### src/rtl/mp3_sdi_streamer.sv
// mp3_sdi_streamer
//   Feeds MP3 bitstream bytes to the decoder's SDI port. Bytes arrive over a
//   valid/ready handshake and are shifted out MSB-first on sdi, framed by xdcs.
//   A chunk of CHUNK_BYTES bytes is opened only when the synchronised DREQ is
//   high; once open, the chunk always runs to completion.
//
// Ports
//   clk        system clock, rising edge
//   rst        asynchronous active-high reset
//   din        MP3 data byte
//   din_valid  din holds a valid byte
//   din_ready  byte accepted this cycle when din_valid is also high
//   dreq       decoder DREQ, asynchronous to clk
//   xdcs       decoder data chip-select, active low
//   sclk       serial clock, idle low, decoder samples on rising edge
//   sdi        serial data, MSB first
//   busy       high whenever the streamer is not idle

module mp3_sdi_streamer #(
    parameter int unsigned CLK_DIV     = 4,
    parameter int unsigned CHUNK_BYTES = 32
) (
    input  logic       clk,
    input  logic       rst,
    input  logic [7:0] din,
    input  logic       din_valid,
    output logic       din_ready,
    input  logic       dreq,
    output logic       xdcs,
    output logic       sclk,
    output logic       sdi,
    output logic       busy
);

    typedef enum logic [1:0] {StIdle, StLoad, StShift, StGap} state_t;

    localparam logic [7:0] DivLast   = 8'(CLK_DIV - 1);
    localparam logic [7:0] ChunkLast = 8'(CHUNK_BYTES - 1);

    state_t     state_q, state_d;
    logic       dreq_meta, dreq_s;
    logic [7:0] div_cnt;
    logic [2:0] bit_cnt;
    logic [7:0] byte_cnt;
    logic [7:0] shreg;
    logic       sclk_q;
    logic       sdi_q;
    logic       gap_phase;

    logic div_done, transfer, sclk_fall, byte_done, chunk_done, gap_done;

    always_comb begin
        div_done   = (div_cnt == DivLast);
        transfer   = din_valid && (state_q == StLoad);
        sclk_fall  = (state_q == StShift) && sclk_q && div_done;
        byte_done  = sclk_fall && (bit_cnt == 3'd7);
        chunk_done = byte_done && (byte_cnt == ChunkLast);
        // GAP spans two divider periods; gap_phase marks the second one.
        gap_done   = (state_q == StGap) && div_done && gap_phase;
    end

    // State register
    always_ff @(posedge clk or posedge rst) begin
        if (rst) begin
            state_q <= StIdle;
        end else begin
            state_q <= state_d;
        end
    end

    // Next-state logic
    always_comb begin
        state_d = state_q;
        unique case (state_q)
            StIdle:  if (dreq_s && din_valid) state_d = StLoad;
            StLoad:  if (transfer) state_d = StShift;
            StShift: if (byte_done) state_d = chunk_done ? StGap : StLoad;
            StGap:   if (gap_done) state_d = StIdle;
            default: state_d = StIdle;
        endcase
    end

    // Outputs decoded from state; sclk and sdi come straight from flops.
    always_comb begin
        din_ready = (state_q == StLoad);
        xdcs      = !((state_q == StLoad) || (state_q == StShift));
        busy      = (state_q != StIdle);
        sclk      = sclk_q;
        sdi       = sdi_q;
    end

    // Synchroniser and serialiser datapath
    always_ff @(posedge clk or posedge rst) begin
        if (rst) begin
            dreq_meta <= 1'b0;
            dreq_s    <= 1'b0;
            div_cnt   <= 8'd0;
            bit_cnt   <= 3'd0;
            byte_cnt  <= 8'd0;
            shreg     <= 8'd0;
            sclk_q    <= 1'b0;
            sdi_q     <= 1'b0;
            gap_phase <= 1'b0;
        end else begin
            dreq_meta <= dreq;
            dreq_s    <= dreq_meta;
            unique case (state_q)
                StIdle: begin
                    div_cnt   <= 8'd0;
                    bit_cnt   <= 3'd0;
                    gap_phase <= 1'b0;
                    if (dreq_s && din_valid) begin
                        byte_cnt <= 8'd0;
                    end
                end
                StLoad: begin
                    div_cnt <= 8'd0;
                    sclk_q  <= 1'b0;
                    if (transfer) begin
                        shreg   <= din;
                        sdi_q   <= din[7];
                        bit_cnt <= 3'd0;
                    end
                end
                StShift: begin
                    if (div_done) begin
                        div_cnt <= 8'd0;
                        sclk_q  <= ~sclk_q;
                        if (sclk_q) begin
                            if (bit_cnt == 3'd7) begin
                                // Last fall: sdi keeps the LSB, count the byte.
                                bit_cnt  <= 3'd0;
                                byte_cnt <= chunk_done ? 8'd0 : byte_cnt + 8'd1;
                            end else begin
                                bit_cnt <= bit_cnt + 3'd1;
                                sdi_q   <= shreg[6];
                                shreg   <= {shreg[6:0], 1'b0};
                            end
                        end
                    end else begin
                        div_cnt <= div_cnt + 8'd1;
                    end
                end
                StGap: begin
                    sclk_q <= 1'b0;
                    if (div_done) begin
                        div_cnt   <= 8'd0;
                        gap_phase <= ~gap_phase;
                    end else begin
                        div_cnt <= div_cnt + 8'd1;
                    end
                end
                default: ;
            endcase
        end
    end

endmodule

### config.mk
export PLATFORM = ihp-sg13g2
export DESIGN_NAME = mp3_sdi_streamer
export DESIGN_NICKNAME = d
export VERILOG_FILES = /design/src/rtl/mp3_sdi_streamer.sv
export SDC_FILE = /design/constraint.sdc
export NUM_CORES = 1
export LEC_CHECK = 0
export BUFFER_PORTS_ARGS = -buffer_cell sg13g2_buf_2
export CORE_AREA = 20 20 101 112
export DETAILED_ROUTE_END_ITERATION = 7
export DIE_AREA = 0 0 121 132
export PLACE_DENSITY = 0.67
export SYNTH_ARGS = -nofsm -noshare
export SYNTH_HDL_FRONTEND = slang
export SYNTH_SLANG_ARGS = --single-unit
### constraint.sdc
create_clock -name clk -period 2.35 [get_ports clk]
set_input_delay 0 -clock clk [delete_from_list [all_inputs] [get_ports clk]]
set_output_delay 0 -clock clk [all_outputs]
set_load 0.01 [all_outputs]
### ihp-sg13g2_excerpts/config.mk
# Some lines of ihp-sg13g2/config.mk
# The design's config.mk overrides what is set with ?=.
export DONT_USE_CELLS += \
sg13g2_lgcp_1 \
sg13g2_sighold \
sg13g2_slgcp_1 \
sg13g2_dfrbp_2
export IO_PLACER_V ?= Metal2
export IO_PLACER_H ?= Metal3
export CORE_MARGIN ?= 17.5
export PLACE_DENSITY ?= 0.65
export MIN_ROUTING_LAYER    ?= Metal2
export MAX_ROUTING_LAYER    ?= Metal5
### ihp-sg13g2_excerpts/tech.lef
# Some lines of ihp-sg13g2/lef/sg13g2_tech.lef
LAYER Metal1
  TYPE ROUTING ;
  DIRECTION HORIZONTAL ;
  PITCH 0.42 ;
  WIDTH 0.16 ;
END Metal1
LAYER Metal2
  TYPE ROUTING ;
  DIRECTION VERTICAL ;
  PITCH 0.48 ;
  WIDTH 0.20 ;
END Metal2
LAYER Metal3
  TYPE ROUTING ;
  DIRECTION HORIZONTAL ;
  PITCH 0.42 ;
  WIDTH 0.20 ;
END Metal3
LAYER Metal4
  TYPE ROUTING ;
  DIRECTION VERTICAL ;
  PITCH 0.48 ;
  WIDTH 0.20 ;
END Metal4
LAYER Metal5
  TYPE ROUTING ;
  DIRECTION HORIZONTAL ;
  PITCH 0.42 ;
  WIDTH 0.20 ;
END Metal5
# Some lines of ihp-sg13g2/lef/sg13g2_stdcell.lef
SITE CoreSite
  CLASS CORE ;
  SIZE 0.48 BY 3.78 ;
END CoreSite
### ihp-sg13g2_excerpts/setRC.tcl
# Some lines of ihp-sg13g2/setRC.tcl
# Resistance in kohm and capacitance in pF, per um of wire. Final timing uses extracted values instead.
set_layer_rc -layer Metal2 -resistance 2.53519E-03 -capacitance 1.69121E-04
set_layer_rc -layer Metal3 -resistance 1.54329E-03 -capacitance 1.82832E-04
set_layer_rc -layer Metal4 -resistance 6.31424E-04 -capacitance 1.66454E-04
set_layer_rc -layer Metal5 -resistance 6.84051E-04 -capacitance 8.57431E-05
set_wire_rc -signal -resistance 2.07259E-03 -capacitance 1.73072E-04
set_wire_rc -clock -resistance 2.48603E-03 -capacitance 1.44812E-04
### ihp-sg13g2_excerpts/cells.lib
/* Parts of the Liberty data used for synthesis and timing (excerpt, values as in the source).
   Cells: for some kinds of gate, the type with the most instances after synthesis. Some cells of
   the worst setup path after synthesis are included. Delay tables are given for some arcs of that
   path, cut to the rows and columns near its slews and loads. Where several tables fit an arc's
   edges, the slowest sets its delay; tables that set no delay on this path are left out. Other
   cells, attributes and tables are omitted. */
/* ihp-sg13g2/lib/sg13g2_stdcell_typ_1p20V_25C.lib */
library (sg13g2_stdcell_typ_1p20V_25C) {
  delay_model : table_lookup;
  capacitive_load_unit (1,pf);
  leakage_power_unit : "1pW";
  time_unit : "1ns";
  voltage_unit : "1V";
  nom_temperature : 25;
  nom_voltage : 1.2;
  operating_conditions (sg13g2_stdcell_typ_1p20V_25C) {
    process : 1;
    temperature : 25;
    voltage : 1.2;
  }
  lu_table_template (TIMING_DELAY_7x7ds1) {
    variable_1 : input_net_transition;
    variable_2 : total_output_net_capacitance;
  }
  cell (sg13g2_a21o_1) {
    area : 12.7008;
    pin (X) {
      direction : "output";
      function : "((A1*A2)+B1)";
      timing () {
        related_pin : "A2";
        timing_sense : positive_unate;
        timing_type : combinational;
        when : "!B1";
        cell_fall (TIMING_DELAY_7x7ds1) {
          index_1 ("0.0186, 0.0966, 0.174");
          index_2 ("0.001, 0.0234");
          values ( \
            "0.100553, 0.165033", \
            "0.131804, 0.196942", \
            "0.153553, 0.220067" \
          );
        }
      }
    }
    pin (A1) {
      direction : "input";
      capacitance : 0.00271758;
      rise_capacitance : 0.00270998;
      fall_capacitance : 0.00272519;
    }
    pin (A2) {
      direction : "input";
      capacitance : 0.00280734;
      rise_capacitance : 0.00285139;
      fall_capacitance : 0.00276328;
    }
    pin (B1) {
      direction : "input";
      capacitance : 0.00263163;
      rise_capacitance : 0.00269596;
      fall_capacitance : 0.00256731;
    }
  }
  cell (sg13g2_and4_2) {
    area : 16.3296;
    pin (X) {
      direction : "output";
      function : "(A*B*C*D)";
      timing () {
        related_pin : "C";
        timing_sense : positive_unate;
        timing_type : combinational;
        cell_rise (TIMING_DELAY_7x7ds1) {
          index_1 ("0.0186, 0.0966, 0.174");
          index_2 ("0.001, 0.0468");
          values ( \
            "0.164102, 0.26281", \
            "0.193103, 0.292539", \
            "0.216531, 0.317117" \
          );
        }
      }
    }
    pin (A) {
      direction : "input";
      capacitance : 0.00237367;
      rise_capacitance : 0.00236495;
      fall_capacitance : 0.0023824;
    }
    pin (B) {
      direction : "input";
      capacitance : 0.00249258;
      rise_capacitance : 0.00253172;
      fall_capacitance : 0.00245345;
    }
    pin (C) {
      direction : "input";
      capacitance : 0.00249039;
      rise_capacitance : 0.00253879;
      fall_capacitance : 0.00244199;
    }
    pin (D) {
      direction : "input";
      capacitance : 0.0024971;
      rise_capacitance : 0.00255491;
      fall_capacitance : 0.00243929;
    }
  }
  cell (sg13g2_buf_4) {
    area : 14.5152;
    pin (X) {
      direction : "output";
      function : "A";
      timing () {
        related_pin : "A";
        timing_sense : positive_unate;
        timing_type : combinational;
        cell_rise (TIMING_DELAY_7x7ds1) {
          index_1 ("0.0186, 0.0966");
          index_2 ("0.001, 0.0936");
          values ( \
            "0.0708627, 0.146472", \
            "0.112562, 0.189354" \
          );
        }
      }
    }
    pin (A) {
      direction : "input";
      capacitance : 0.00370215;
      rise_capacitance : 0.0038592;
      fall_capacitance : 0.00354511;
    }
  }
  cell (sg13g2_dfrbpq_1) {
    area : 48.9888;
    cell_leakage_power : 510.516;
    pin (Q) {
      direction : "output";
      function : "IQ";
      timing () {
        related_pin : "CLK";
        timing_sense : non_unate;
        timing_type : rising_edge;
        cell_fall (TIMING_DELAY_7x7ds1) {
          index_1 ("0.0186, 0.0966");
          index_2 ("0.001, 0.0234");
          values ( \
            "0.154285, 0.209118", \
            "0.191894, 0.246853" \
          );
        }
      }
    }
    pin (CLK) {
      direction : "input";
      capacitance : 0.00276968;
      rise_capacitance : 0.00296935;
      fall_capacitance : 0.00253673;
    }
    pin (D) {
      direction : "input";
      capacitance : 0.00141962;
      rise_capacitance : 0.00140953;
      fall_capacitance : 0.00142972;
    }
    pin (RESET_B) {
      direction : "input";
      capacitance : 0.00508666;
      rise_capacitance : 0.00509659;
      fall_capacitance : 0.00507838;
    }
    ff (IQ,IQN) {
      clear : "RESET_B'";
      clocked_on : "CLK";
      next_state : "D";
    }
  }
  cell (sg13g2_nand4_1) {
    area : 10.8864;
    pin (Y) {
      direction : "output";
      function : "!(A*B*C*D)";
      timing () {
        related_pin : "D";
        timing_sense : negative_unate;
        timing_type : combinational;
        cell_fall (TIMING_DELAY_7x7ds1) {
          index_1 ("0.0186, 0.0966");
          index_2 ("0.001, 0.0234");
          values ( \
            "0.0829563, 0.26089", \
            "0.108794, 0.289985" \
          );
        }
      }
    }
    pin (A) {
      direction : "input";
      capacitance : 0.00287103;
      rise_capacitance : 0.00290247;
      fall_capacitance : 0.00283958;
    }
    pin (B) {
      direction : "input";
      capacitance : 0.00301034;
      rise_capacitance : 0.00310698;
      fall_capacitance : 0.00291369;
    }
    pin (C) {
      direction : "input";
      capacitance : 0.00302907;
      rise_capacitance : 0.00313842;
      fall_capacitance : 0.00291972;
    }
    pin (D) {
      direction : "input";
      capacitance : 0.00299934;
      rise_capacitance : 0.00312127;
      fall_capacitance : 0.00287742;
    }
  }
  cell (sg13g2_nor2_1) {
    area : 7.2576;
    cell_leakage_power : 82.9235;
    pin (Y) {
      direction : "output";
      function : "!(A+B)";
    }
    pin (A) {
      direction : "input";
      capacitance : 0.00304068;
      rise_capacitance : 0.00301218;
      fall_capacitance : 0.00306918;
    }
    pin (B) {
      direction : "input";
      capacitance : 0.00291906;
      rise_capacitance : 0.00299277;
      fall_capacitance : 0.00284534;
    }
  }
  cell (sg13g2_nor4_2) {
    area : 21.7728;
    pin (Y) {
      direction : "output";
      function : "!(A+B+C+D)";
      timing () {
        related_pin : "A";
        timing_sense : negative_unate;
        timing_type : combinational;
        cell_rise (TIMING_DELAY_7x7ds1) {
          index_1 ("0.0186, 0.0966");
          index_2 ("0.001, 0.0468, 0.078");
          values ( \
            "0.111204, 0.386114, 0.570494", \
            "0.13666, 0.41212, 0.597162" \
          );
        }
      }
    }
    pin (A) {
      direction : "input";
      capacitance : 0.00575888;
      rise_capacitance : 0.00569235;
      fall_capacitance : 0.0058254;
    }
    pin (B) {
      direction : "input";
      capacitance : 0.00571716;
      rise_capacitance : 0.00569981;
      fall_capacitance : 0.0057345;
    }
    pin (C) {
      direction : "input";
      capacitance : 0.00567206;
      rise_capacitance : 0.00570015;
      fall_capacitance : 0.00564397;
    }
    pin (D) {
      direction : "input";
      capacitance : 0.00553397;
      rise_capacitance : 0.00571868;
      fall_capacitance : 0.00534926;
    }
  }
  cell (sg13g2_o21ai_1) {
    area : 9.072;
    cell_leakage_power : 126.64;
    pin (Y) {
      direction : "output";
      function : "!((A1+A2)*B1)";
    }
    pin (A1) {
      direction : "input";
      capacitance : 0.00337155;
      rise_capacitance : 0.00346418;
      fall_capacitance : 0.00327892;
    }
    pin (A2) {
      direction : "input";
      capacitance : 0.0033406;
      rise_capacitance : 0.00352754;
      fall_capacitance : 0.00315366;
    }
    pin (B1) {
      direction : "input";
      capacitance : 0.00320963;
      rise_capacitance : 0.00329962;
      fall_capacitance : 0.00311964;
    }
  }
}
# == After elaboration in Yosys (flattened, before gate mapping) ==
# Cells that the tools add are included.
# op_classes
n_reduce_logical,26
n_mul,0
shifts,0
n_addsub,3
n_bitwise,2
order_cmp,0
div_mod_pow,0
n_mux,33
eq_ne,15
# op_table
cell,count
$mux W8,6
$pmux W8 S2,2
$mux W7,4
$add A8 B1 Y8 const B,2
$ne A2 B2 Y1 const B,7
$pmux W7 S2,1
$mux W3,4
$mux W2,5
$reduce_and A5 Y1,2
$reduce_bool A2 Y1,5
$pmux W3 S3,1
$eq A8 B2 Y1 const B,1
$eq A8 B5 Y1 const B,1
$logic_and A1 B1 Y1,8
$pmux W2 S4,1
$reduce_and A4 Y1,2
$mux W1,6
$pmux W1 S2,3
$reduce_or A2 Y1,3
$eq A2 B2 Y1 const B,2
$ne A2 B1 Y1 const B,2
$reduce_and A2 Y1,2
$add A3 B1 Y3 const B,1
$eq A3 B3 Y1 const B,1
6 further kinds,7
# word_totals
ram_bits,0
mem_count,0
output_inout_bits,5
latch_bits,0
mem_bits_ro,0
wordCells,89
regBits,33
in_bits,12

# == Longest topological paths before layout ==
# depth
depth_word,10
ltp_mapped,7
depth_no_buf,5

# == Least setup slack after synthesis ==
# No wires, ideal clock.
# synth_path
kind,register to register
startpoint,reg div_cnt[5]
endpoint,reg bit_cnt[2]
synth_period_minus_slack_ns,1.156
n_path_buf,1
slack_ns,1.194
arrival_ns,1.037
required_ns,2.231
setup_time_ns,0.119
path_stages_with_launch,7
cell_sequence,dfrbpq_1 -> nor4_2 -> and4_2 -> buf_4 -> nand4_1 -> a21o_1 -> a21o_1
# synth_between
elab_chain_cells,3
# synth_rtl
item,line_no,source
"start, declared",42,logic [7:0] div_cnt;
"start signal, assigned",141,div_cnt <= div_cnt + 8'd1;
"start signal, assigned",150,div_cnt <= div_cnt + 8'd1;
$eq A8 B2 Y1,53,div_done = (div_cnt == DivLast);
$ne A2 B2 Y1 (no source line),--,
$reduce_and A4 Y1 (no source line),--,
"end signal, assigned",135,bit_cnt <= bit_cnt + 3'd1;
"end, declared",43,logic [2:0] bit_cnt;
# Every way passes these cells.
# A chain may end at the register's enable or synchronous reset.

# == Final worst setup path ==
# layout_path
startpoint,reg div_cnt[5]
endpoint,reg shreg[0]
# layout_between
elab_chain_cells,3
# layout_rtl
item,line_no,source
$eq A8 B2 Y1,53,
$ne A2 B2 Y1 (no source line),--,
$reduce_and A5 Y1 (no source line),--,
"end signal, assigned",120,shreg <= din;
"end signal, assigned",137,"shreg <= {shreg[6:0], 1'b0};"
"end, declared",45,logic [7:0] shreg;
# Every way passes these cells.

# == The excerpt's cells in the synthesized netlist ==
# synth_cell_usage
cell_type,count,area_um2
dfrbpq_1,33,1616.6
o21ai_1,14,127.0
nor2_1,13,94.3
a21o_1,6,76.2
buf_4,4,58.1
nand4_1,4,43.5
nor4_2,1,21.8
and4_2,1,16.3
other types (27),91,1048.7
all cells,167,3102.6

# == Slew, load and delay along the worst setup path after synthesis ==
# No wires, ideal clock.
# synth_path_start
kind,register to register
launch_clk_at_ns,0.0000
# synth_arcs
cell_type,arc,edges,input_transition_ns,load_cap_pF,cell_delay_ns
dfrbpq_1,CLK -> Q,rise -> fall,0.0000,0.0173,0.1852
nor4_2,A -> Y,fall -> rise,0.0613,0.0057,0.1532
and4_2,C -> X,rise -> rise,0.1121,0.0062,0.2092
buf_4,A -> X,rise -> rise,0.0485,0.0334,0.1135
nand4_1,D -> Y,rise -> fall,0.0508,0.0056,0.1303
a21o_1,A2 -> X,fall -> fall,0.1074,0.0028,0.1400
a21o_1,A2 -> X,fall -> fall,0.0277,0.0014,0.1054
# synth_path_end
arrival_ns,1.0369
required_ns,2.2311
slack_ns,1.1943

==> metrics.md <==
| Metric | Value |
|---|---|
| Syn Nets | 179 |
| Post-cts resize count | 0 |
| Static Leakage | 237.4 nW |
| Hold Fails Final Rpt | 0 |
| Share of cells above drive strength 1 | 20.98% |
| Total Wirelength | 4923 um |
| Top delay family on crit path | simple AND/OR/NAND/NOR gates |
| Fin crit period | 1.472 ns |
| Hold Buf Count CTS | 2 |
| GP Congestion | 0.4731 |
| Full die area | 15970 um^2 |
| Crit-path slowest cell | nand4_1 |
| Part of the Yosys area used for sequential elements | 52.11% |
| Post-DRT Antenna Nets | 0 |
| Final Max Slew Viols | 0 |
| Max VDD drop | 3511 uV |
| Worst Tran Pin Value | 0.5378 ns |
| CP arrival | 1.57 ns |
| Vias per std cell | 5.966 |
| YS warnings | 1 |
| Post-synth top cells | dfrbpq_1 (33), o21ai_1 (14), nor2_1 (13) |
| FF+latch count, synth | 33 |
| Skew final | 0.004303 ns |
| Largest net degree at the start of global routing | 9 |
| Total of max-cap violations | 0 |
| First-pass GRT wire length | 8172 um |
| Share of the clock period used by the worst path | 62.63% |
| Clk Tree Root Cell | buf_4 |
| Vias in the first global route | 1323 |
| Synth Instances | 167 |
| DR iter-0 viols | 72 |
| Fin nets | 212 |
| I/O Buffers | 16 |
| Initial antenna violation count | 0 |
| DRC viols | 0 |
| Most common cell in the netlist | dfrbpq_1 |
| Seq pwr share | 57.8% |
| Top post-synthesis cells by area | dfrbpq_1 (52%), mux2_1 (5.3%), o21ai_1 (4.1%) |
| HPWL after detailed placement | 3691 um |
| Clock power frac | 15.8% |
| Post-synth cell types | 35 |
| CTS tree | done |
| Area Growth Syn to Fin | 11.11% |
| Sink Count | 33 |
| Crit path buffers/inverters | 0 |
| Sw Share | 24.95% |
| Starting Density | 44.25% |
| Largest area contributor in the netlist | dfrbpq_1 |
| Std-Cell Core Area | 7011 um^2 |
| H-Tree Depth | 3 |
| Top_reg_cell synth | dfrbpq_1 |
| Die H | 132 um |
| # setup viols final | 0 |
| Comb pwr share | 26.4% |
| Synthesized area | 3103 um^2 |
| TritonCTS buffer count | 9 |
| Psw | 0.0004519 W |
| Via count | 1223 |
| Clock Tree Buf Depth | 2 |
| Reg clk slew, reported paths | 0.04 ns |
| Hold WC Path Type | in2reg |
| Fin Setup TNS | 0 ns |
| Startpoint Class | flop |
| Crit-path cells | nor4_2 > nand4_1 > nor3_2 > o21ai_1 > mux2_1 |
| Max-fanout violation count | 0 |
| CP Class | reg2reg |
| Tot GR Track Use | 4.730% |
| I/O Pins | 17 |
| DRT Pass-1 Iters | 4 |
| Critical Path Max Stage Delay | 0.33 ns |
| RSZ-0062 raised after global routing | no |
| CP Capture Type | flop |
| Tap cells | 0 |
| Row cnt | 23 |
| Pwr dens | 525.5 nW/um^2 |
| Post-CTS Repair Setup Buffers | 0 |
| Clock Latency Late Sink | 0.22 ns |
| Status | finished, final reports clean |
| Yosys top cell area share | 52.11% |
| Total congestion overflow | 0 |
| Upper clock frequency limit | 0.6795 GHz |
| Die Wd | 121 um |
| CP Max Fanout | 8 |
| Slew headroom | 78.55% |
| Critical Path RT | 2.45 ns |
| Avg Cell Area, Syn | 18.58 um^2 |
| Cell internal pwr | 0.001359 W |
| Antenna diodes | 0 |
| Routed len/inst | 24.01 um |
| Final hold slack | 0.04315 ns |
==> worst min-delay path: stages <==
cell and delay, ns:
buf_2 0.06, nor2b_1 0.06, mux2_1 0.11
==> placed cells by master, fill, tap and decap left out, types with 9 or more instances in the layout <==
cell type  synthesis  layout
buf_1              1      10
buf_2              1      16
buf_4              4       9
dfrbpq_1          33      33
inv_1              9      16
mux2_1             9       9
nand2_1           10      10
nand3_1           10      10
nor2_1            13      13
o21ai_1           14      14
==> layer usage <==
metal	GRT usage, %	vias to the layer above	wire (um)
Metal5	0	-	0
Metal3	7.056	11	1973
Metal1	-	681	-
Metal2	12.44	531	2925
Metal4	0	0	25
==> kinds of logic (layout without fill, tap and decap cells) <==
| family | after synthesis | in the layout | synth area share [%] |
|---|---|---|---|
| flip-flops | 33 | 33 | 52.11 |
| multiplexers | 15 | 15 | 9.123 |
| AND/OR/NAND/NOR | 65 | 65 | 20.41 |
| XOR/XNOR | 10 | 10 | 4.678 |
| buffers and inverters | 16 | 54 | 4.561 |
| AO/OA/AOI/OAI | 28 | 28 | 9.122 |
==> registers in the layout (all words and copies together) (netlist names) <==
signal and cells:
gap_phase 1, byte_cnt 8, shreg 7, dreq_s 1, dreq_meta 1, sclk 1
bit_cnt 3, div_cnt 8, state_q 2, sdi 1
==> power groups by stage <==
stage / registers [W] / clock network [W] / logic (W)
final: 0.00105 / 0.000286 / 0.000479
after detailed placement: 0.00105 / 0 / 0.000479
after CTS: 0.00105 / 0.000296 / 0.000485
after floorplan: 0.00103 / 0 / 0.000398
after global routing: 0.00106 / 0.000324 / 0.000528
after global placement: 0.00105 / 0 / 0.000461
==> through the flow <==
step	total power, W	std cells	instance area [um^2]	worst slack (ns)	util, %
6_report	0.001812	205	3447	0.8783	49.17
5_1_grt	0.001912	205	3447	0.7290	49.17
4_1_cts	0.001829	205	3447	0.8547	49.17
3_5_place_dp	0.001534	187	3246	0.8695	46.30
3_3_place_gp	0.001511	187	3246	0.9412	46.30
2_1_floorplan	0.001429	167	3103	1.194	-
==> worst paths after layout <==
kind | slack (ns) | end | startpoint | depth (start not counted)
max | 0.88 | shreg[0] | div_cnt[5] | 5
min | 0.04 | shreg[0] | din[0] | 3
max reg2reg | 0.88 | shreg[0] | div_cnt[5] | 5
min reg2reg | 0.20 | dreq_s | dreq_meta | 0
max in group asynchronous | 1.97 | byte_cnt[6] | rst | 3
min in group asynchronous | 0.06 | div_cnt[7] | rst | 2
==> final cells by class <==
class                           instances  area (um^2)
Inverter                               10        67.13
Multi-Input combinational cell        118         1344
Clock inverter                          7        38.10
Timing Repair Buffer                   28        250.4
Fill cell                             414         3563
Sequential cell                        33         1617
Clock buffer                            9        130.6
(Power assumes the default switching activity.)
